This run uses the IHP SG13G2 PDK with a modified .lib file. The gates' delay, capacitance and power values were changed, so the results differ from those of the original IHP SG13G2. The other PDK files (.lef, .gds, wire RC) are unchanged.

### src/rtl/xinyi_trace_pkg.sv
// xinyi_trace_pkg: shared trace entry type and write-enable constant for the debug writeback trace
package xinyi_trace_pkg;
  typedef struct packed {
    logic [31:0] pc;
    logic [4:0]  rd;
    logic [31:0] wdata;
  } wb_trace_t;
  localparam logic [3:0] WB_WEN_ALL = 4'hf;
endpackage

### src/rtl/trace_fifo.sv
// trace_fifo: 2-write/1-read FIFO of trace entries, in0 written before in1
//  clock, reset : core clock, synchronous active-high reset
//  push_cnt     : entries written this cycle (0..2), taken from in0 then in1
//  pop          : consume head this cycle (caller guarantees count != 0)
//  head, count  : oldest entry and current occupancy
module trace_fifo
  import xinyi_trace_pkg::*;
#(
  parameter int DEPTH = 8
) (
  input  logic                     clock,
  input  logic                     reset,
  input  logic [1:0]               push_cnt,
  input  wb_trace_t                in0,
  input  wb_trace_t                in1,
  input  logic                     pop,
  output wb_trace_t                head,
  output logic [$clog2(DEPTH):0]   count
);
  localparam int AW = $clog2(DEPTH);
  wb_trace_t mem [DEPTH];
  logic [AW-1:0] wr_ptr;
  logic [AW-1:0] rd_ptr;
  assign head = mem[rd_ptr];
  always_ff @(posedge clock) begin
    if (push_cnt != 2'd0) mem[wr_ptr] <= in0;
    if (push_cnt == 2'd2) mem[wr_ptr + AW'(1)] <= in1;
  end
  always_ff @(posedge clock) begin
    if (reset) begin
      wr_ptr <= '0;
      rd_ptr <= '0;
      count  <= '0;
    end else begin
      wr_ptr <= wr_ptr + AW'(push_cnt);
      rd_ptr <= rd_ptr + AW'(pop);
      count  <= count + (AW+1)'(push_cnt) - (AW+1)'(pop);
    end
  end
endmodule

### src/rtl/wb_trace_serializer.sv
// wb_trace_serializer: buffers dual-issue writebacks and drains them as an ordered debug_wb_* stream
//  clock, reset        : core clock, synchronous active-high reset
//  wb0_*/wb1_*         : per-slot retire channels, slot 1 is program-order younger
//  stall               : fewer than two free FIFO entries
//  debug_wb_*          : one emitted write per cycle; pc holds last emitted value
//  inst_cnt            : retired instructions, traced or not
//  overflow_err        : sticky, set when an eligible write was dropped
module wb_trace_serializer
  import xinyi_trace_pkg::*;
#(
  parameter int DEPTH = 8
) (
  input  logic        clock,
  input  logic        reset,
  input  logic        wb0_valid,
  input  logic        wb0_wen,
  input  logic [4:0]  wb0_rd,
  input  logic [31:0] wb0_wdata,
  input  logic [31:0] wb0_pc,
  input  logic        wb1_valid,
  input  logic        wb1_wen,
  input  logic [4:0]  wb1_rd,
  input  logic [31:0] wb1_wdata,
  input  logic [31:0] wb1_pc,
  output logic        stall,
  output logic [31:0] debug_wb_pc,
  output logic [3:0]  debug_wb_rf_wen,
  output logic [4:0]  debug_wb_rf_wnum,
  output logic [31:0] debug_wb_rf_wdata,
  output logic [31:0] inst_cnt,
  output logic        overflow_err
);
  localparam int AW = $clog2(DEPTH);
  logic          e0;
  logic          e1;
  wb_trace_t     s0;
  wb_trace_t     s1;
  wb_trace_t     in0;
  wb_trace_t     head;
  logic [1:0]    push_cnt;
  logic          pop;
  logic [AW:0]   count;
  always_comb begin
    e0       = wb0_valid && wb0_wen && wb0_rd != 5'd0;
    e1       = wb1_valid && wb1_wen && wb1_rd != 5'd0;
    s0       = '{pc: wb0_pc, rd: wb0_rd, wdata: wb0_wdata};
    s1       = '{pc: wb1_pc, rd: wb1_rd, wdata: wb1_wdata};
    stall    = ((AW+1)'(DEPTH) - count) < (AW+1)'(2);
    // a lone eligible slot 1 is compacted into the first write port
    in0      = e0 ? s0 : s1;
    push_cnt = stall ? 2'd0 : {1'b0, e0} + {1'b0, e1};
    pop      = count != '0;
  end
  trace_fifo #(.DEPTH(DEPTH)) u_fifo (
    .clock    (clock),
    .reset    (reset),
    .push_cnt (push_cnt),
    .in0      (in0),
    .in1      (s1),
    .pop      (pop),
    .head     (head),
    .count    (count)
  );
  always_ff @(posedge clock) begin
    if (reset) begin
      debug_wb_pc       <= '0;
      debug_wb_rf_wen   <= '0;
      debug_wb_rf_wnum  <= '0;
      debug_wb_rf_wdata <= '0;
      inst_cnt          <= '0;
      overflow_err      <= 1'b0;
    end else begin
      debug_wb_rf_wen   <= pop ? WB_WEN_ALL : 4'h0;
      debug_wb_rf_wnum  <= pop ? head.rd : 5'd0;
      debug_wb_rf_wdata <= pop ? head.wdata : 32'd0;
      if (pop) debug_wb_pc <= head.pc;
      inst_cnt          <= inst_cnt + 32'(wb0_valid) + 32'(wb1_valid);
      overflow_err      <= overflow_err | (stall & (e0 | e1));
    end
  end
endmodule

### config.mk
export PLATFORM = ihp-sg13g2
export DESIGN_NAME = wb_trace_serializer
export DESIGN_NICKNAME = d
export VERILOG_FILES = /design/src/rtl/xinyi_trace_pkg.sv /design/src/rtl/trace_fifo.sv /design/src/rtl/wb_trace_serializer.sv
export SDC_FILE = /design/constraint.sdc
export NUM_CORES = 1
export LEC_CHECK = 0
export BUFFER_PORTS_ARGS = -buffer_cell sg13g2_buf_2
export CAP_MARGIN = 20
export CORE_MARGIN = 20
export CORE_UTILIZATION = 40
export CTS_CLUSTER_DIAMETER = 30
export DETAILED_ROUTE_END_ITERATION = 8
export GPL_ROUTABILITY_DRIVEN = 0
export LIB_FILES = /design/modified/sg13g2_stdcell_typ_1p20V_25C.lib
export MAX_ROUTING_LAYER = Metal4
export PLACE_DENSITY = 0.63
export SYNTH_ARGS = -nofsm -noshare
export SYNTH_HDL_FRONTEND = slang
export SYNTH_SLANG_ARGS = --single-unit
export TNS_END_PERCENT = 30
### constraint.sdc
create_clock -name clock -period 6.02 [get_ports clock]
set_input_delay 0.301 -clock clock [delete_from_list [all_inputs] [get_ports clock]]
set_output_delay 0.301 -clock clock [all_outputs]
set_load 0.01 [all_outputs]
### ihp-sg13g2_excerpts/config.mk
# Some lines of ihp-sg13g2/config.mk
# The design's config.mk overrides what is set with ?=.
export DONT_USE_CELLS += \
sg13g2_lgcp_1 \
sg13g2_sighold \
sg13g2_slgcp_1 \
sg13g2_dfrbp_2
export IO_PLACER_V ?= Metal2
export IO_PLACER_H ?= Metal3
export CORE_MARGIN ?= 17.5
export PLACE_DENSITY ?= 0.65
export MIN_ROUTING_LAYER    ?= Metal2
export MAX_ROUTING_LAYER    ?= Metal5
### ihp-sg13g2_excerpts/tech.lef
# Some lines of ihp-sg13g2/lef/sg13g2_tech.lef
LAYER Metal1
  TYPE ROUTING ;
  DIRECTION HORIZONTAL ;
  PITCH 0.42 ;
  WIDTH 0.16 ;
END Metal1
LAYER Metal2
  TYPE ROUTING ;
  DIRECTION VERTICAL ;
  PITCH 0.48 ;
  WIDTH 0.20 ;
END Metal2
LAYER Metal3
  TYPE ROUTING ;
  DIRECTION HORIZONTAL ;
  PITCH 0.42 ;
  WIDTH 0.20 ;
END Metal3
LAYER Metal4
  TYPE ROUTING ;
  DIRECTION VERTICAL ;
  PITCH 0.48 ;
  WIDTH 0.20 ;
END Metal4
LAYER Metal5
  TYPE ROUTING ;
  DIRECTION HORIZONTAL ;
  PITCH 0.42 ;
  WIDTH 0.20 ;
END Metal5
# Some lines of ihp-sg13g2/lef/sg13g2_stdcell.lef
SITE CoreSite
  CLASS CORE ;
  SIZE 0.48 BY 3.78 ;
END CoreSite
### ihp-sg13g2_excerpts/setRC.tcl
# Some lines of ihp-sg13g2/setRC.tcl
# kohm/um and pF/um, for estimates until the routed wires are extracted.
set_layer_rc -layer Metal2 -resistance 2.53519E-03 -capacitance 1.69121E-04
set_layer_rc -layer Metal3 -resistance 1.54329E-03 -capacitance 1.82832E-04
set_layer_rc -layer Metal4 -resistance 6.31424E-04 -capacitance 1.66454E-04
set_layer_rc -layer Metal5 -resistance 6.84051E-04 -capacitance 8.57431E-05
set_wire_rc -signal -resistance 2.07259E-03 -capacitance 1.73072E-04
set_wire_rc -clock -resistance 2.48603E-03 -capacitance 1.44812E-04
### ihp-sg13g2_excerpts/modified/cells.lib
/* Modified .lib (not the original IHP SG13G2 values) */
/* Excerpt of the modified library that the flow read. It holds, for a selection of cell families,
   the type with the most instances after synthesis of run 1. It also covers part of the worst setup
   path after layout of run 1. Some of that path's arcs have their delay table, with only the index
   points near the path's slews and loads. Where several tables fit an arc's edges, the slowest sets
   its delay; tables that set no delay on this path are left out. Further tables are examples, with
   their first few index points only. Everything else is left out. */
/* /design/modified/sg13g2_stdcell_typ_1p20V_25C.lib (modified) */
library (sg13g2_stdcell_typ_1p20V_25C) {
  delay_model : table_lookup;
  capacitive_load_unit (1,pf);
  leakage_power_unit : "1pW";
  time_unit : "1ns";
  voltage_unit : "1V";
  input_threshold_pct_fall : 50;
  input_threshold_pct_rise : 50;
  nom_voltage : 1.2;
  output_threshold_pct_fall : 50;
  output_threshold_pct_rise : 50;
  slew_lower_threshold_pct_fall : 20;
  slew_lower_threshold_pct_rise : 20;
  slew_upper_threshold_pct_fall : 80;
  slew_upper_threshold_pct_rise : 80;
  power_lut_template (POWER_7x7ds1) {
    variable_1 : input_transition_time;
    variable_2 : total_output_net_capacitance;
  }
  lu_table_template (TIMING_DELAY_7x7ds1) {
    variable_1 : input_net_transition;
    variable_2 : total_output_net_capacitance;
  }
  power_lut_template (passive_POWER_7x1ds1) {
    variable_1 : input_transition_time;
  }
  cell (sg13g2_a21oi_1) {
    area : 9.072;
    pin (Y) {
      direction : "output";
      function : "!((A1*A2)+B1)";
      max_capacitance : 0.3;
      timing () {
        related_pin : "B1";
        timing_sense : negative_unate;
        timing_type : combinational;
        when : "(A1 * !A2)";
        cell_rise (TIMING_DELAY_7x7ds1) {
          index_1 ("0.174, 0.3294, 0.6408, 1.263");
          index_2 ("0.001, 0.0234, 0.039");
          values ( \
            "0.142662, 0.399691, 0.548364", \
            "0.178914, 0.496909, 0.659489", \
            "0.228689, 0.644674, 0.843847", \
            "0.293806, 0.848253, 1.10429" \
          );
        }
      }
    }
    pin (A1) {
      direction : "input";
      capacitance : 0.00394824;
      rise_capacitance : 0.00391156;
      fall_capacitance : 0.00398492;
    }
    pin (A2) {
      direction : "input";
      capacitance : 0.00399483;
      rise_capacitance : 0.00405552;
      fall_capacitance : 0.00393414;
    }
    pin (B1) {
      direction : "input";
      capacitance : 0.00377056;
      rise_capacitance : 0.00386293;
      fall_capacitance : 0.0036782;
    }
  }
  cell (sg13g2_a22oi_1) {
    area : 10.8486;
    cell_leakage_power : 161.083;
    pin (Y) {
      direction : "output";
      function : "!((A1*A2)+(B1*B2))";
      max_capacitance : 0.3;
    }
    pin (A1) {
      direction : "input";
      capacitance : 0.00406573;
      rise_capacitance : 0.00403555;
      fall_capacitance : 0.00409591;
    }
    pin (A2) {
      direction : "input";
      capacitance : 0.00405535;
      rise_capacitance : 0.00412265;
      fall_capacitance : 0.00398807;
    }
    pin (B1) {
      direction : "input";
      capacitance : 0.00397961;
      rise_capacitance : 0.00415932;
      fall_capacitance : 0.00379992;
    }
    pin (B2) {
      direction : "input";
      capacitance : 0.00395016;
      rise_capacitance : 0.00403321;
      fall_capacitance : 0.00386712;
    }
  }
  cell (sg13g2_and3_1) {
    area : 12.7008;
    cell_leakage_power : 136.396;
    pin (X) {
      direction : "output";
      function : "(A*B*C)";
      max_capacitance : 0.3;
      timing () {
        related_pin : "A";
        timing_sense : positive_unate;
        timing_type : combinational;
        cell_rise (TIMING_DELAY_7x7ds1) {
          index_1 ("0.0186, 0.0966, 0.174");
          index_2 ("0.001, 0.0234");
          values ( \
            "0.155528, 0.286329", \
            "0.210541, 0.342225", \
            "0.250589, 0.384928" \
          );
        }
      }
    }
    pin (A) {
      direction : "input";
      capacitance : 0.00251036;
      rise_capacitance : 0.00250331;
      fall_capacitance : 0.0025174;
    }
    pin (B) {
      direction : "input";
      capacitance : 0.00248927;
      rise_capacitance : 0.00253096;
      fall_capacitance : 0.00244757;
    }
    pin (C) {
      direction : "input";
      capacitance : 0.00249726;
      rise_capacitance : 0.00255084;
      fall_capacitance : 0.00244367;
    }
  }
  cell (sg13g2_buf_1) {
    area : 7.2576;
    cell_leakage_power : 110.317;
    pin (X) {
      direction : "output";
      function : "A";
      max_capacitance : 0.3;
      timing () {
        related_pin : "A";
        timing_sense : positive_unate;
        timing_type : combinational;
        cell_rise (TIMING_DELAY_7x7ds1) {
          index_1 ("0.174, 0.3294, 0.6408");
          index_2 ("0.0234, 0.039, 0.0648");
          values ( \
            "0.273246, 0.342949, 0.458046", \
            "0.324326, 0.393898, 0.508475", \
            "0.398413, 0.467387, 0.581819" \
          );
        }
      }
    }
    pin (A) {
      direction : "input";
      capacitance : 0.0028066;
      rise_capacitance : 0.00284299;
      fall_capacitance : 0.00277022;
    }
  }
  cell (sg13g2_dfrbpq_1) {
    area : 48.9888;
    cell_leakage_power : 541.147;
    pin (Q) {
      direction : "output";
      function : "IQ";
      max_capacitance : 0.3;
      timing () {
        related_pin : "CLK";
        timing_sense : non_unate;
        timing_type : rising_edge;
        cell_rise (TIMING_DELAY_7x7ds1) {
          index_1 ("0.0186, 0.0966, 0.174");
          index_2 ("0.001, 0.0234");
          values ( \
            "0.167254, 0.237065", \
            "0.207455, 0.277881", \
            "0.234921, 0.305218" \
          );
        }
      }
    }
    pin (CLK) {
      direction : "input";
      capacitance : 0.00276968;
      rise_capacitance : 0.00296935;
      fall_capacitance : 0.00253673;
      internal_power () {
        rise_power (passive_POWER_7x1ds1) {
          index_1 ("0.0186, 0.0966");
          values ( \
            "0.0115991, 0.0111935" \
          );
        }
      }
    }
    pin (D) {
      direction : "input";
      capacitance : 0.00141962;
      rise_capacitance : 0.00140953;
      fall_capacitance : 0.00142972;
    }
    pin (RESET_B) {
      direction : "input";
      capacitance : 0.00508666;
      rise_capacitance : 0.00509659;
      fall_capacitance : 0.00507838;
    }
    ff (IQ,IQN) {
      clear : "RESET_B'";
      clocked_on : "CLK";
      next_state : "D";
    }
  }
  cell (sg13g2_dlygate4sd3_1) {
    area : 16.3296;
    pin (X) {
      direction : "output";
      function : "A";
      max_capacitance : 0.3;
      timing () {
        related_pin : "A";
        timing_sense : positive_unate;
        timing_type : combinational;
        cell_rise (TIMING_DELAY_7x7ds1) {
          index_1 ("0.0186, 0.0966");
          index_2 ("0.001, 0.0234");
          values ( \
            "0.552082, 0.676728", \
            "0.61707, 0.741778" \
          );
        }
        cell_fall (TIMING_DELAY_7x7ds1) {
          index_1 ("0.0186, 0.0966, 0.174");
          index_2 ("0.001, 0.0234, 0.039");
          values ( \
            "0.574288, 0.699283, 0.762442", \
            "0.64332, 0.768277, 0.830608", \
            "0.701149, 0.826206, 0.889469" \
          );
        }
      }
    }
    pin (A) {
      direction : "input";
      capacitance : 0.00186217;
      rise_capacitance : 0.00183912;
      fall_capacitance : 0.00188523;
    }
  }
  cell (sg13g2_inv_1) {
    area : 5.4432;
    cell_leakage_power : 75.6038;
    pin (Y) {
      direction : "output";
      function : "!(A)";
      max_capacitance : 0.3;
      timing () {
        related_pin : "A";
        timing_sense : negative_unate;
        timing_type : combinational;
        cell_rise (TIMING_DELAY_7x7ds1) {
          index_1 ("0.0186, 0.0966");
          index_2 ("0.001, 0.0234, 0.039");
          values ( \
            "0.0304358, 0.125647, 0.189643", \
            "0.0589534, 0.188521, 0.255066" \
          );
        }
      }
    }
    pin (A) {
      direction : "input";
      capacitance : 0.00275275;
      rise_capacitance : 0.00280243;
      fall_capacitance : 0.00270308;
    }
  }
  cell (sg13g2_mux2_1) {
    area : 18.144;
    cell_leakage_power : 219.242;
    pin (X) {
      direction : "output";
      function : "(!S*A0)+(S*A1)";
      max_capacitance : 0.3;
      timing () {
        related_pin : "A0";
        timing_sense : positive_unate;
        timing_type : combinational;
        cell_rise (TIMING_DELAY_7x7ds1) {
          index_1 ("0.0186, 0.0966");
          index_2 ("0.001, 0.0234, 0.039");
          values ( \
            "0.0956479, 0.181146, 0.234887", \
            "0.138643, 0.224544, 0.278402" \
          );
        }
      }
      internal_power () {
        related_pin : "S";
        rise_power (POWER_7x7ds1) {
          index_1 ("0.0186, 0.0966, 0.174");
          index_2 ("0.001, 0.0234");
          values ( \
            "0.0105291, 0.0109705", \
            "0.0104231, 0.0108422", \
            "0.0103869, 0.0107239" \
          );
        }
      }
    }
    pin (A0) {
      direction : "input";
      capacitance : 0.00264152;
      rise_capacitance : 0.00268186;
      fall_capacitance : 0.00260118;
    }
    pin (A1) {
      direction : "input";
      capacitance : 0.00274038;
      rise_capacitance : 0.00278056;
      fall_capacitance : 0.0027002;
    }
    pin (S) {
      direction : "input";
      capacitance : 0.00479779;
      rise_capacitance : 0.00484176;
      fall_capacitance : 0.00475383;
    }
  }
  cell (sg13g2_nand2_1) {
    area : 7.2576;
    pin (Y) {
      direction : "output";
      function : "!(A*B)";
      max_capacitance : 0.3;
      timing () {
        related_pin : "A";
        timing_sense : negative_unate;
        timing_type : combinational;
        cell_fall (TIMING_DELAY_7x7ds1) {
          index_1 ("0.0186, 0.0966");
          index_2 ("0.0234, 0.039, 0.0648");
          values ( \
            "0.21849, 0.330674, 0.515909", \
            "0.291454, 0.405112, 0.590628" \
          );
        }
      }
    }
    pin (A) {
      direction : "input";
      capacitance : 0.00328996;
      rise_capacitance : 0.00333751;
      fall_capacitance : 0.00324241;
    }
    pin (B) {
      direction : "input";
      capacitance : 0.00339506;
      rise_capacitance : 0.00352947;
      fall_capacitance : 0.00326063;
    }
  }
  cell (sg13g2_nand3_1) {
    area : 9.072;
    cell_leakage_power : 68.876;
    pin (Y) {
      direction : "output";
      function : "!(A*B*C)";
      max_capacitance : 0.3;
      timing () {
        related_pin : "C";
        timing_sense : negative_unate;
        timing_type : combinational;
        cell_rise (TIMING_DELAY_7x7ds1) {
          index_1 ("0.174, 0.3294");
          index_2 ("0.001, 0.0234, 0.039");
          values ( \
            "0.139532, 0.308348, 0.394251", \
            "0.180675, 0.407607, 0.513526" \
          );
        }
      }
      internal_power () {
        related_pin : "C";
        rise_power (POWER_7x7ds1) {
          index_1 ("0.0186, 0.0966, 0.174");
          index_2 ("0.001, 0.0234, 0.039");
          values ( \
            "0.00258449, 0.00259759, 0.00255405", \
            "0.00235118, 0.00248034, 0.00247397", \
            "0.00241699, 0.00241836, 0.00245329" \
          );
        }
      }
    }
    pin (A) {
      direction : "input";
      capacitance : 0.00328294;
      rise_capacitance : 0.00332394;
      fall_capacitance : 0.00324193;
    }
    pin (B) {
      direction : "input";
      capacitance : 0.00343082;
      rise_capacitance : 0.003551;
      fall_capacitance : 0.00331064;
    }
    pin (C) {
      direction : "input";
      capacitance : 0.00339625;
      rise_capacitance : 0.00353428;
      fall_capacitance : 0.00325822;
    }
  }
  cell (sg13g2_nand4_1) {
    area : 10.8864;
    pin (Y) {
      direction : "output";
      function : "!(A*B*C*D)";
      max_capacitance : 0.3;
      timing () {
        related_pin : "C";
        timing_sense : negative_unate;
        timing_type : combinational;
        cell_fall (TIMING_DELAY_7x7ds1) {
          index_1 ("0.174, 0.3294");
          index_2 ("0.039, 0.0648");
          values ( \
            "0.768747, 1.1259", \
            "0.858099, 1.21843" \
          );
        }
      }
    }
    pin (A) {
      direction : "input";
      capacitance : 0.00327297;
      rise_capacitance : 0.00330882;
      fall_capacitance : 0.00323712;
    }
    pin (B) {
      direction : "input";
      capacitance : 0.00343179;
      rise_capacitance : 0.00354196;
      fall_capacitance : 0.00332161;
    }
    pin (C) {
      direction : "input";
      capacitance : 0.00345314;
      rise_capacitance : 0.0035778;
      fall_capacitance : 0.00332848;
    }
    pin (D) {
      direction : "input";
      capacitance : 0.00341925;
      rise_capacitance : 0.00355825;
      fall_capacitance : 0.00328026;
    }
  }
  cell (sg13g2_nor2_1) {
    area : 7.2576;
    cell_leakage_power : 87.0697;
    pin (Y) {
      direction : "output";
      function : "!(A+B)";
      max_capacitance : 0.3;
      timing () {
        related_pin : "A";
        timing_sense : negative_unate;
        timing_type : combinational;
        cell_rise (TIMING_DELAY_7x7ds1) {
          index_1 ("0.0186, 0.0966");
          index_2 ("0.001, 0.0234, 0.039");
          values ( \
            "0.049918, 0.205771, 0.312608", \
            "0.0780766, 0.242808, 0.350004" \
          );
        }
      }
    }
    pin (A) {
      direction : "input";
      capacitance : 0.00364882;
      rise_capacitance : 0.00361462;
      fall_capacitance : 0.00368302;
    }
    pin (B) {
      direction : "input";
      capacitance : 0.00350287;
      rise_capacitance : 0.00359132;
      fall_capacitance : 0.00341441;
    }
  }
  cell (sg13g2_o21ai_1) {
    area : 9.072;
    cell_leakage_power : 112.71;
    pin (Y) {
      direction : "output";
      function : "!((A1+A2)*B1)";
      max_capacitance : 0.3;
      timing () {
        related_pin : "A1";
        timing_sense : negative_unate;
        timing_type : combinational;
        cell_rise (TIMING_DELAY_7x7ds1) {
          index_1 ("0.0186, 0.0966, 0.174");
          index_2 ("0.001, 0.0234");
          values ( \
            "0.0641678, 0.214682", \
            "0.0915344, 0.245791", \
            "0.109329, 0.272414" \
          );
        }
      }
    }
    pin (A1) {
      direction : "input";
      capacitance : 0.00401214;
      rise_capacitance : 0.00412237;
      fall_capacitance : 0.00390191;
    }
    pin (A2) {
      direction : "input";
      capacitance : 0.00397531;
      rise_capacitance : 0.00419777;
      fall_capacitance : 0.00375286;
    }
    pin (B1) {
      direction : "input";
      capacitance : 0.00381946;
      rise_capacitance : 0.00392655;
      fall_capacitance : 0.00371237;
    }
  }
  cell (sg13g2_or3_1) {
    area : 12.7008;
    cell_leakage_power : 129.238;
    pin (X) {
      direction : "output";
      function : "(A+B+C)";
      max_capacitance : 0.3;
      timing () {
        related_pin : "A";
        timing_sense : positive_unate;
        timing_type : combinational;
        cell_rise (TIMING_DELAY_7x7ds1) {
          index_1 ("0.0186, 0.0966, 0.174");
          index_2 ("0.001, 0.0234, 0.039");
          values ( \
            "0.107164, 0.219447, 0.292006", \
            "0.175034, 0.287972, 0.360464", \
            "0.221177, 0.335928, 0.408357" \
          );
        }
      }
    }
    pin (A) {
      direction : "input";
      capacitance : 0.00324279;
      rise_capacitance : 0.00325601;
      fall_capacitance : 0.00322958;
    }
    pin (B) {
      direction : "input";
      capacitance : 0.00315954;
      rise_capacitance : 0.00320547;
      fall_capacitance : 0.0031136;
    }
    pin (C) {
      direction : "input";
      capacitance : 0.00300385;
      rise_capacitance : 0.00312424;
      fall_capacitance : 0.00288347;
    }
  }
  cell (sg13g2_tiehi) {
    area : 7.2576;
    cell_leakage_power : 70.8406;
    pin (L_HI) {
      direction : "output";
      function : "1";
    }
  }
  cell (sg13g2_xor2_1) {
    area : 14.5152;
    cell_leakage_power : 162.639;
    pin (X) {
      direction : "output";
      function : "(A^B)";
      max_capacitance : 0.3;
      timing () {
        related_pin : "A";
        timing_sense : non_unate;
        timing_type : combinational;
        cell_rise (TIMING_DELAY_7x7ds1) {
          index_1 ("0.0186, 0.0966");
          index_2 ("0.001, 0.0234, 0.039");
          values ( \
            "0.0675351, 0.219267, 0.323188", \
            "0.100441, 0.257332, 0.361591" \
          );
        }
      }
    }
    pin (A) {
      direction : "input";
      capacitance : 0.00603253;
      rise_capacitance : 0.00610433;
      fall_capacitance : 0.00596072;
    }
    pin (B) {
      direction : "input";
      capacitance : 0.00539239;
      rise_capacitance : 0.00547761;
      fall_capacitance : 0.00530717;
    }
  }
}
# results with the modified .lib
# [Cells and area after synthesis of run 1, for the excerpt's cell types]
[synth_cells_by_type] cell_type="dfrbpq_1" n=665 area_um2=32577.6
[synth_cells_by_type] cell_type="nand3_1" n=357 area_um2=3238.7
[synth_cells_by_type] cell_type="inv_1" n=294 area_um2=1600.3
[synth_cells_by_type] cell_type="nand4_1" n=279 area_um2=3037.3
[synth_cells_by_type] cell_type="buf_1" n=261 area_um2=1894.2
[synth_cells_by_type] cell_type="o21ai_1" n=234 area_um2=2122.8
[synth_cells_by_type] cell_type="nand2_1" n=225 area_um2=1633.0
[synth_cells_by_type] cell_type="a22oi_1" n=212 area_um2=2299.9
[synth_cells_by_type] cell_type="mux2_1" n=146 area_um2=2649.0
[synth_cells_by_type] cell_type="nor2_1" n=100 area_um2=725.8
[synth_cells_by_type] cell_type="and3_1" n=75 area_um2=952.6
[synth_cells_by_type] cell_type="a21oi_1" n=62 area_um2=562.5
[synth_cells_by_type] cell_type="xor2_1" n=13 area_um2=188.7
[synth_cells_by_type] cell_type="or3_1" n=12 area_um2=152.4
[synth_cells_by_type] cell_type="tiehi" n=1 area_um2=7.3
[synth_cells_by_type] cell_type="types not in the excerpt (23)" n=1141 area_um2=18200.2
[synth_cells_by_type] cell_type="all cells" n=4077 area_um2=71842.2

# [Cell delays on the worst setup path of the routed design of run 1]
# Extracted parasitics: loads include the wires, and delays are computed at the effective capacitance, not at the whole load.
[layout_path_start] kind="in2reg" port_arrival_ns=0.3010
[layout_path_arcs] cell_type="dlygate4sd3_1" pins="A to X" edge_in_out="rise to rise" input_wire_delay_ns=0.0000 in_slew_ns=0.0001 load_pF=0.0050 cell_delay_ns=0.5588 t_out_ns=0.8599
[layout_path_arcs] cell_type="buf_2" pins="A to X" edge_in_out="rise to rise" input_wire_delay_ns=0.0000 in_slew_ns=0.0663 load_pF=0.0176 cell_delay_ns=0.1674 t_out_ns=1.0273
[layout_path_arcs] cell_type="nand2_1" pins="A to Y" edge_in_out="rise to fall" input_wire_delay_ns=0.0001 in_slew_ns=0.0756 load_pF=0.0565 cell_delay_ns=0.5087 t_out_ns=1.5362
[layout_path_arcs] cell_type="a21oi_1" pins="B1 to Y" edge_in_out="fall to rise" input_wire_delay_ns=0.0037 in_slew_ns=0.5676 load_pF=0.0276 cell_delay_ns=0.6609 t_out_ns=2.2007
[layout_path_arcs] cell_type="buf_1" pins="A to X" edge_in_out="rise to rise" input_wire_delay_ns=0.0002 in_slew_ns=0.5602 load_pF=0.0410 cell_delay_ns=0.4569 t_out_ns=2.6578
[layout_path_arcs] cell_type="buf_1" pins="A to X" edge_in_out="rise to rise" input_wire_delay_ns=0.0004 in_slew_ns=0.2788 load_pF=0.0446 cell_delay_ns=0.4017 t_out_ns=3.0600
[layout_path_arcs] cell_type="nand4_1" pins="C to Y" edge_in_out="rise to fall" input_wire_delay_ns=0.0005 in_slew_ns=0.2998 load_pF=0.0436 cell_delay_ns=0.9047 t_out_ns=3.9652
[layout_path_arcs] cell_type="buf_2" pins="A to X" edge_in_out="fall to fall" input_wire_delay_ns=0.0008 in_slew_ns=0.8846 load_pF=0.0840 cell_delay_ns=0.5565 t_out_ns=4.5225
[layout_path_arcs] cell_type="buf_1" pins="A to X" edge_in_out="fall to fall" input_wire_delay_ns=0.0054 in_slew_ns=0.2346 load_pF=0.0448 cell_delay_ns=0.3570 t_out_ns=4.8850
[layout_path_arcs] cell_type="nand3_1" pins="C to Y" edge_in_out="fall to rise" input_wire_delay_ns=0.0013 in_slew_ns=0.2314 load_pF=0.0079 cell_delay_ns=0.2135 t_out_ns=5.0998
[layout_path_arcs] cell_type="nand3_1" pins="A to Y" edge_in_out="rise to fall" input_wire_delay_ns=0.0001 in_slew_ns=0.1552 load_pF=0.0033 cell_delay_ns=0.1732 t_out_ns=5.2730
[layout_path_arcs] cell_type="dlygate4sd3_1" pins="A to X" edge_in_out="fall to fall" input_wire_delay_ns=0.0000 in_slew_ns=0.1325 load_pF=0.0032 cell_delay_ns=0.6827 t_out_ns=5.9558
[layout_path_end] arrival_ns=5.9558 required_time_ns=6.6670 slack_ns=0.7113

# results with the modified .lib
==> results by group, run 1 <==
Worst setup path
  • Ordered list of cells on the worst path: dlygate4sd3_1 -> buf_2 -> nand2_1 -> a21oi_1 -> buf_1 -> buf_1 -> nand4_1 -> buf_2 -> buf_1 -> nand3_1 -> nand3_1 -> dlygate4sd3_1
  • Most used cell, CP: buf_1
  • Crit Path Category: in -> reg
  • Crit Path Max Fanout: 8
  • Worst r2r src: u_fifo.wr_ptr[2]$_SDFF_PP0_
  • Reg-to-reg slack, setup: 1.03 ns
  • Nature of the critical path endpoint: flop
  • Worst Reg-to-Reg Cells: 10
  • Crit. Startpoint: wb1_valid
  • Reg2reg end: u_fifo.mem[7][55]$_DFFE_PP_
  • Worst setup path endpoint: u_fifo.mem[7][55]$_DFFE_PP_
  • Worst EP arrival: 5.96 ns
  • Worst setup SP type: input pin
  • Slowest stage delay, CP: 0.90 ns
  • CP max-delay cell: nand4_1
  • Worst EP required: 6.67 ns

Outcome
  • Status: complete, but fails checks
  • Failing checks: fanout limit

Floorplan
  • Tap Cells: 0
  • Die X-Extent: 464 um
  • Die area: 215,000 um^2
  • Starting density of the core: 40.4%
  • Io pins: 251
  • Die Height: 464 um
  • Core Region: 178,000 um^2
  • Row count: 111

Timing
  • Unrepaired setup endpoints after global routing: false
  • Worst clock skew: 0.0160 ns
  • Relative max-transition margin: 47.2%
  • Final min period: 5.31 ns
  • Worst-margin pin slew: 1.32 ns
  • Final hold violation count: 0
  • Max-fanout violation count: 1
  • Final period util: 88.2%
  • Setup TNS: 0 ns
  • Final setup vio count: 0
  • Maximum clock rate: 0.188 GHz
  • Max-slew violation count: 0
  • PnR worst setup slack: 0.711 ns

Synth
  • Compound-Gate Fraction of Synth Area: 12.0%
  • Proportion of synthesized area in mux cells: 11.1%
  • Synth unique cells: 38
  • Synth Cell Area: 71,900 um^2
  • Seq cells post-synth: 665
  • Post-synthesis xor/xnor area fraction: 0.384%
  • Synthesis Warnings: 1
  • Largest cells by area after synthesis: dfrbpq_1 45%, mux4_1 7.4%, nand3_1 4.5%
  • Top post-synthesis cells by count: 665 x dfrbpq_1, 357 x nand3_1, 294 x inv_1
  • Avg Inst Size Synth: 17.6 um^2
  • Top-area cell type share of the netlist area: 45.3%
  • Count leader, synth: dfrbpq_1
  • Simple-gate share of the synthesized area: 19.2%
  • Main combinational cell family by area after synthesis: simple AND/OR/NAND/NOR gates
  • Register area share after synthesis: 45.3%
  • Top FF cell, synth: dfrbpq_1
  • Cell count after synthesis: 4,077
  • Area leader, netlist: dfrbpq_1

Finish
  • Final cell count without fillers: 5,615
  • Fraction of layout cells with a size suffix above 1: 12.4%
  • Nets: 5,602
  • Area grow syn2layout: 33.2%
  • Final instance area: 95,700 um^2
  • Ant. Diodes: 0
  • Filler cells: 9,445

Global routing
  • Vias in the first global route: 37,078
  • First-pass GRT wire length: 284,000 um
  • GRT Overall Usage: 15.4%
  • Global route overflow: 0
  • Initial antenna violation count: 1
  • Largest net degree at the start of global routing: 17

Routing
  • Drt total wl: 191,000 um
  • TritonRoute pass-1 iters: 5
  • Starting DRT DRC Count: 2,403
  • ANT nets after route: 0
  • Via density: 6.43
  • Vias: 36,108
  • Wirelength per Cell: 34.0 um
  • DRC viols: 0

Power
  • Pleak: 6920 nW
  • Total power: 24.1 mW
  • Maximum vdd ir drop: 0.0144 V
  • P per Cell Area: 252 nW/um^2

Clock network
  • Clock transition at path regs: 0.03 ns
  • H-tree depth: 6
  • CTS root buffer: buf_16
  • TritonCTS Buffers: 306
  • Worst-skew pair later-pin latency: 0.79 ns
  • Setup Buffers After CTS: 0
  • Clock Sinks: 665
  • PostCTS Resize Cnt: 0
  • Clock Path Buffers: 4
  • CTS tree: built

Placed design
  • Area post-placement: 76,600 um^2
  • Dpl hpwl: 144,000 um
  • Pre-CTS setup slack: 1.39 ns
  • Placed insts: 4,992
  • Input/output buffers: 250

Worst hold path
  • Hold crit path type: in -> reg
  • Hold Path Origin: reset

Run
  • Number of max-cap violations: 0
## layer usage
metal | wire [um] | vias to the layer above | GRT usage (%)
Metal5 | 0 | - | -
Metal1 | - | 17770 | -
Metal4 | 9600 | 0 | 0.360
Metal3 | 87200 | 1422 | 18.6
Metal2 | 94100 | 16916 | 26.6
## worst min-delay path by stage
| stage | cells past startpoint | slack [ns] | endpoint |
|---|---|---|---|
| floorplan | 2 | 0.31 | u_fifo.mem[4][58]$_DFFE_PP_ |
| global placement | 2 | 0.33 | u_fifo.mem[4][67]$_DFFE_PP_ |
| detailed placement | 2 | 0.33 | u_fifo.mem[4][6]$_DFFE_PP_ |
| CTS | 3 | 0.02 | inst_cnt[22]$_SDFF_PP0_ |
| global route | 3 | 0.05 | inst_cnt[11]$_SDFF_PP0_ |
| finish | 3 | 0.16 | inst_cnt[22]$_SDFF_PP0_ |
## critical path, delay by kind of cell
family | cells | cell delay [ns]
compound gates | 1 | 0.66
buf+inv | 7 | 3.19
simple gates | 4 | 1.79
## flip-flops by register name, indices dropped and copies added, names as in the netlist
signal,flops
u_fifo.count,4
debug_wb_rf_wdata,32
overflow_err,1
debug_wb_rf_wnum,5
u_fifo.rd_ptr,3
inst_cnt,32
debug_wb_pc,32
u_fifo.mem,552
u_fifo.wr_ptr,3
debug_wb_rf_wen,1
## final cells by class
| type | count | area (um^2) | share of cell area (%) |
|---|---|---|---|
| multi-input cells | 2487 | 30700 | 32.0 |
| clock inverters | 44 | 327 | 0.341 |
| flip-flops and latches | 665 | 32600 | 34.0 |
| repair buffers | 1038 | 9500 | 9.92 |
| clock buffers | 421 | 16200 | 17.0 |
| tie cells | 665 | 4830 | 5.04 |
| inverters | 295 | 1610 | 1.68 |
## through the flow
stage,hold WS (ns),utilization (%)
after floorplan,0.311,-
after detailed placement,0.328,43.1
after CTS,0.0235,53.9
final,0.161,53.9
after global placement,0.325,43.1
after global routing,0.0525,53.9
## cell usage in the layout, fill, tap and decap left out, types with 139 or more instances in the layout
| cell | count |
|---|---|
| dfrbpq_1 | 665 |
| tiehi | 665 |
| buf_1 | 661 |
| nand3_1 | 357 |
| buf_16 | 337 |
| inv_1 | 294 |
| buf_2 | 280 |
| nand4_1 | 279 |
| o21ai_1 | 234 |
| nand2_1 | 225 |
| a22oi_1 | 212 |
| a221oi_1 | 181 |
| dlygate4sd3_1 | 158 |
| mux2_1 | 146 |
| mux4_1 | 139 |
## cell families after synthesis
family                    count (synthesis)
muxes                                   285
DFF                                     665
and+or+nand+nor                        1417
other                                     1
AOI/OAI and AO/OA                       766
xor gates and xnor gates                 19
buffers and inverters                   924
## power breakdown
part,total [mW],switching [mW],internal [mW]
clock,12.4,2.96,9.40
sequential,8.53,0.501,8.03
combinational,3.24,1.68,1.56
## repair_timing
action / in CTS / in global routing
hold buffers: 158 / 0
hold endpoints to repair: 496 / 0
setup endpoints to repair: 0 / 0
(Power assumes the default switching activity.)
==> run 2: changes to the inputs <==
Settings changed: CORE_UTILIZATION 40 to 66, HOLD_SLACK_MARGIN set to 0.12, PLACE_DENSITY 0.63 to 0.94.
# results with the modified .lib
==> run 2 against run 1 <==
Compared with the run above:
- the run ends with DRC, fanout limit, setup timing unresolved
- critical path depth grew 1
- flip-flop and latch count stayed put
- die area is 36% lower
- design area decreased by 3.9%
- via count is 38% higher
- sequential power grew 2.9%
- critical endpoint is now u_fifo.mem[0][7]$_DFFE_PP_
==> results by group, run 2 (synthesized netlist as in run 1, its figures left out) <==
Worst setup path
  • Crit Path Max Fanout: 8 (unchanged)
  • Slowest stage delay, CP: 0.79 ns (-0.11 ns)
  • Buf+Inv Stages, Crit Path: 8 (+1)
  • Worst EP required: 6.68 ns (about the same)
  • Ordered list of cells on the worst path: buf_1 -> nor2b_1 -> a22oi_1 -> buf_1 -> buf_1 -> buf_1 -> buf_1 -> buf_1 -> buf_1 -> and3_1 -> a22oi_1 -> dlygate4sd3_1 -> o21ai_1
  • Crit Path Category: reg -> reg
  • Top delay family on crit path: buffers and inverters
  • Worst setup SP type: flop
  • Worst EP arrival: 6.81 ns (+0.85 ns)
  • Crit. Startpoint: u_fifo.count[3]$_SDFF_PP0_
  • CP max-delay cell: a22oi_1
  • Worst r2r src: u_fifo.count[3]$_SDFF_PP0_
  • Most used cell, CP: buf_1
  • Nature of the critical path endpoint: flop

Routing
  • Metal3 WL: 112,000 um (+29%)
  • ANT nets after route: 0 (unchanged)
  • Metal2 wire length: 104,000 um (+10%)
  • Drt total wl: 292,000 um (+53%)
  • TritonRoute pass-1 iters: 9 (+4)
  • Wirelength per Cell: 52.7 um (+55%)
  • Vias: 49,724 (+38%)
  • Metal4 Routed Length: 76,400 um (+700%)
  • Starting DRT DRC Count: 10,335 (+330%)
  • Via density: 8.97 (+39%)
  • DRC viols: 205 (+205)

Timing
  • Final period util: 102% (+14 points)
  • Worst-margin pin slew: 1.65 ns (+0.322 ns)
  • Final hold violation count: 0 (unchanged)
  • Maximum clock rate: 0.163 GHz (-14%)
  • Hold_ws: 0.254 ns (+0.0933 ns)
  • Final setup vio count: 3 (+3)
  • Final min period: 6.15 ns (+0.838 ns)
  • Max-fanout violation count: 1 (unchanged)
  • Worst clock skew: 0.0679 ns (+0.0519 ns)
  • Relative max-transition margin: 34.4% (-13 points)
  • Setup TNS: -0.273 ns (-0.273 ns)
  • Max-slew violation count: 0 (unchanged)
  • Unrepaired setup endpoints after global routing: false
  • PnR worst setup slack: -0.127 ns (-0.838 ns)

Floorplan
  • Io pins: 251 (unchanged)
  • Die X-Extent: 370 um (-20%)
  • Starting density of the core: 67.0% (+27 points)
  • Die area: 137,000 um^2 (-36%)
  • Core Region: 107,000 um^2 (-40%)
  • Row count: 86 (-23%)
  • Tap Cells: 0 (unchanged)
  • Die Height: 370 um (-20%)

Global routing
  • Global route overflow: 0 (unchanged)
  • Vias in the first global route: 45,110 (+22%)
  • Initial antenna violation count: 0 (-1)
  • Largest net degree at the start of global routing: 17 (unchanged)
  • GRT Overall Usage: 36.8% (+21 points)
  • First-pass GRT wire length: 413,000 um (+45%)

Finish
  • Nets: 5,542 (-1.1%)
  • Post-route core utilization: 85.8% (+32 points)
  • Most flops, register: u_fifo.mem
  • Most frequent cells in the layout: 665 x dfrbpq_1, 665 x tiehi, 646 x buf_1
  • Area grow syn2layout: 28.0%
  • Fraction of layout cells with a size suffix above 1: 11.1% (-1.3 points)
  • Max reg flops: 552 (unchanged)
  • Ant. Diodes: 0 (unchanged)

Clock network
  • TritonCTS Buffers: 225 (-26%)
  • CTS root buffer: buf_16
  • Clock Path Buffers: 4 (unchanged)
  • H-tree depth: 5 (-1)
  • Clock Sinks: 665 (unchanged)
  • Clock transition at path regs: 0.04 ns (about the same)
  • Setup Buffers After CTS: 0 (unchanged)
  • Worst-skew pair later-pin latency: 0.87 ns (+0.08 ns)
  • CTS tree: built

Placed design
  • Input/output buffers: 250 (unchanged)
  • Dpl hpwl: 136,000 um (-5.1%)

Power
  • P per Cell Area: 244 nW/um^2 (-3.0%)
  • Total power: 22.5 mW (-6.9%)
  • Maximum vdd ir drop: 0.00576 V (-60%)
  • Pleak: 2190 nW (-68%)

Outcome
  • Failing checks: DRC, fanout limit, setup timing
  • Status: complete, but fails checks

Worst hold path
  • Hold Path Origin: wb0_rd[2]
  • Hold crit path type: in -> reg

Run
  • Number of max-cap violations: 0 (unchanged)
-- run 2: changes by cell type in the layout (fill, tap and decap cells not counted), sizes merged --
cell / previous run / this run
inv: 339 / 350
buf: 1301 / 1195
dlygate4sd3: 158 / 182
-- run 2: layout make-up --
class	count	area [um^2]
Fill cell	2358	15200
Clock buffer	318	12000
Timing Repair Buffer	1059	9870
Clock inverter	55	435
Sequential cell	665	32600
Tie cell	665	4830
Inverter	295	1610
Multi-Input combinational cell	2487	30700
-- run 2: repair_timing --
item / CTS / global route
hold buffers: 182 / 0
endpoints found under the hold margin: 520 / 0
gates resized for setup: 0 / 0
-- run 2: path summary, 6_finish.rpt --
| check | cells after the start | end | slack, ns |
|---|---|---|---|
| worst max-delay path | 13 | u_fifo.mem[0][7]$_DFFE_PP_ | -0.13 |
| worst min-delay path | 4 | u_fifo.mem[0][34]$_DFFE_PP_ | 0.25 |
| worst max register to register | 13 | u_fifo.mem[0][7]$_DFFE_PP_ | -0.13 |
| worst min register to register | 2 | u_fifo.mem[0][28]$_DFFE_PP_ | 0.36 |
-- run 2: tightest hold or removal path, stage by stage --
cell	delay, ns
buf_2	0.13
buf_1	0.32
a22oi_1	0.22
o21ai_1	0.06
-- run 2: routing by layer --
layer	GRT usage (%)	part of all wire (%)
Metal2	61.6	35
Metal3	36.1	38
Metal4	13.0	26
Metal5	-	0
-- run 2: through the flow --
step	instances	instance area (um^2)	setup slack [ns]
floorplan	4741	76700	3.56
global placement	4988	76600	1.81
detailed placement	4989	76600	1.65
CTS	5544	92000	0.788
global route	5544	92000	0.107
finish	5544	92000	-0.127
-- run 2: where the power goes --
part	total [mW]	switching [mW]	internal (mW)
clock network	9.71	2.75	6.96
registers	8.78	0.753	8.03
logic	3.99	2.40	1.59
==> run 3: changes to the inputs <==
Settings changed: CORE_UTILIZATION 66 to 67, CTS_BUF_LIST set to sg13g2_buf_4, PLACE_DENSITY 0.94 to 0.95.
# results with the modified .lib
==> run 3 against run 2 <==
Compared with the run above:
- the run ends with DRC, fanout limit unresolved
- wire length down 15%
- combinational power down 8.0%
- highest routed layer unchanged
- final cell count up 0.65%
- setup slack better by 0.39 ns
- power down 30%
- register-to-register slack better by 0.46 ns
- clock power down 65%
- sequential power down 1%
- die area down 1.3%
- clock skew up 0.057 ns
- largest cell class unchanged
==> results by group, run 3 (synthesized netlist as in run 1, its figures left out) <==
Outcome
  • Status: complete, but fails checks
  • Failing checks: DRC, fanout limit

Timing
  • Maximum clock rate: 0.174 GHz (+6.8%)
  • Final hold violation count: 0 (unchanged)
  • Unrepaired setup endpoints after global routing: false
  • Final min period: 5.76 ns (-0.391 ns)
  • Final setup vio count: 0 (-3)
  • Worst-margin pin slew: 1.17 ns (-0.474 ns)
  • Worst clock skew: 0.125 ns (+0.0567 ns)
  • Max-fanout violation count: 1 (unchanged)
  • Setup TNS: 0 ns (+0.273 ns)
  • Relative max-transition margin: 53.3% (+19 points)
  • Final period util: 95.6% (-6.5 points)
  • Max-slew violation count: 0 (unchanged)

Finish
  • Most flops, register: u_fifo.mem
  • Max reg flops: 552 (unchanged)
  • Final instance area: 84,700 um^2 (-7.9%)
  • Most frequent cells in the layout: 665 x dfrbpq_1, 665 x tiehi, 607 x buf_1
  • Fraction of layout cells with a size suffix above 1: 10.9% (-0.13 points)
  • Ant. Diodes: 0 (unchanged)
  • Area grow syn2layout: 17.9%
  • Nets: 5,577 (+0.63%)
  • Filler cells: 3,140 (+33%)

Worst hold path
  • Hold crit path type: in -> reg

Placed design
  • Input/output buffers: 250 (unchanged)
  • Area post-placement: 76,500 um^2 (about the same)
  • Dpl hpwl: 139,000 um (+1.5%)

Worst setup path
  • Top delay family on crit path: buffers and inverters
  • Crit Path Category: in -> reg
  • Crit Path Max Fanout: 8 (unchanged)
  • Ordered list of cells on the worst path: dlygate4sd3_1 -> buf_2 -> nand2_1 -> a21oi_1 -> buf_1 -> buf_1 -> nand4_1 -> buf_1 -> buf_1 -> nand3_1 -> nand3_1 -> dlygate4sd3_1
  • Most used cell, CP: buf_1
  • Worst EP required: 7.07 ns (+0.39 ns)
  • CP max-delay cell: nand4_1
  • Worst setup SP type: input pin
  • Buf+Inv Stages, Crit Path: 7 (-1)
  • Worst EP arrival: 6.81 ns (about the same)
  • Nature of the critical path endpoint: flop
  • Slowest stage delay, CP: 0.94 ns (+0.15 ns)

Clock network
  • H-tree depth: 5 (unchanged)
  • Clock transition at path regs: 0.08 ns (+0.04 ns)
  • TritonCTS Buffers: 229 (+1.8%)
  • Clock Path Buffers: 4 (unchanged)
  • Clock Sinks: 665 (unchanged)
  • PostCTS Resize Cnt: 0 (unchanged)
  • CTS root buffer: buf_4
  • Worst-skew pair later-pin latency: 1.25 ns (+0.38 ns)
  • Setup Buffers After CTS: 0 (unchanged)
  • CTS tree: built
  • Cts-stage hold buffer count: 215 (+18%)

Routing
  • ANT nets after route: 0 (unchanged)
  • DRC viols: 83 (-60%)
  • Wirelength per Cell: 44.5 um (-16%)
  • Vias: 45,990 (-7.5%)
  • Starting DRT DRC Count: 8,433 (-18%)
  • Drt total wl: 248,000 um (-15%)
  • Via density: 8.24 (-8.1%)
  • TritonRoute pass-1 iters: 9 (unchanged)

Power
  • P per Cell Area: 186 nW/um^2 (-24%)
  • Power share of the sequential group: 55.1% (+16 points)
  • Maximum vdd ir drop: 0.00943 V (+64%)
  • Pleak: 2230 nW (+2.2%)
  • Logic pwr share: 23.3% (+5.5 points)
  • Pint: 11.3 mW (-32%)
  • Net Sw Power: 4.44 mW (-25%)
  • Sw Share: 28.3% (+2.0 points)
  • Clk pwr share: 21.5% (-22 points)

Global routing
  • Largest net degree at the start of global routing: 17 (unchanged)
  • Global route overflow: 0 (unchanged)
  • First-pass GRT wire length: 356,000 um (-14%)
  • Vias in the first global route: 42,077 (-6.7%)
  • GRT Overall Usage: 31.4% (-5.4 points)
  • Initial antenna violation count: 0 (unchanged)

Floorplan
  • Die Height: 367 um (-0.67%)
  • Starting density of the core: 68.4% (+1.4 points)
  • Io pins: 251 (unchanged)
  • Row count: 85 (-1.2%)
  • Tap Cells: 0 (unchanged)
  • Core Region: 105,000 um^2 (-2.0%)
  • Die area: 135,000 um^2 (-1.3%)
  • Die X-Extent: 367 um (-0.67%)

Run
  • Number of max-cap violations: 0 (unchanged)
==> run 3: final timing paths <==
kind | start | to | slack [ns] | cells past startpoint
worst max-delay path | wb1_valid | u_fifo.mem[7][18]$_DFFE_PP_ | 0.26 | 12
worst min-delay path | wb0_wdata[22] | u_fifo.mem[4][22]$_DFFE_PP_ | 0.22 | 4
worst max register to register | u_fifo.count[3]$_SDFF_PP0_ | u_fifo.mem[0][19]$_DFFE_PP_ | 0.33 | 14
worst min register to register | u_fifo.mem[0][23]$_DFFE_PP_ | u_fifo.mem[0][23]$_DFFE_PP_ | 0.35 | 2
==> run 3: metal layers <==
| metal | global-route usage (%) | part of all wire, % | vias to the layer above | routed length, um |
|---|---|---|---|---|
| Metal3 | 32.1 | 39 | 7751 | 97900 |
| Metal4 | 8.52 | 23 | 0 | 58000 |
| Metal1 | - | - | 17652 | - |
| Metal2 | 53.6 | 37 | 20587 | 92500 |
| Metal5 | - | 0 | - | 0 |
==> run 3: metrics by stage <==
| step | setup WS (ns) | util (%) | instances | total power [mW] | hold WS, ns |
|---|---|---|---|---|---|
| 6_report | 0.264 | 80.6 | 5580 | 15.7 | 0.218 |
| 3_5_place_dp | 1.62 | 72.9 | 4984 | 11.7 | 0.328 |
| 5_1_grt | 0.309 | 80.6 | 5580 | 16.0 | 0.134 |
| 4_1_cts | 0.882 | 80.6 | 5577 | 15.0 | 0.171 |
| 3_3_place_gp | 1.81 | 72.9 | 4984 | 11.5 | 0.325 |
| 2_1_floorplan | 3.56 | - | 4741 | 10.7 | 0.311 |
==> run 3: power groups by stage <==
stage / sequential [mW] / combinational, mW / clock (mW)
final: 8.67 / 3.67 / 3.38
after global routing: 8.69 / 3.80 / 3.50
after CTS: 8.54 / 3.30 / 3.19
after detailed placement: 8.62 / 3.05 / 0
after global placement: 8.56 / 2.92 / 0
after floorplan: 8.38 / 2.34 / 0
==> run 3: area by class of cell <==
type                       instances  area (um^2)  share of cell area, %
clock buffer                     241         3500                   4.13
clock inverter                   137         1110                   1.32
inverter                         295         1610                   1.90
multi-input combinational       2487        30700                   36.2
sequential                       665        32600                   38.5
tie                              665         4830                   5.70
timing repair buffer            1090        10400                   12.3
==> run 3: worst min-delay path: stages <==
cell           delay, ns
dlygate4sd3_1       0.58
buf_2               0.23
a22oi_1             0.18
o21ai_1             0.06
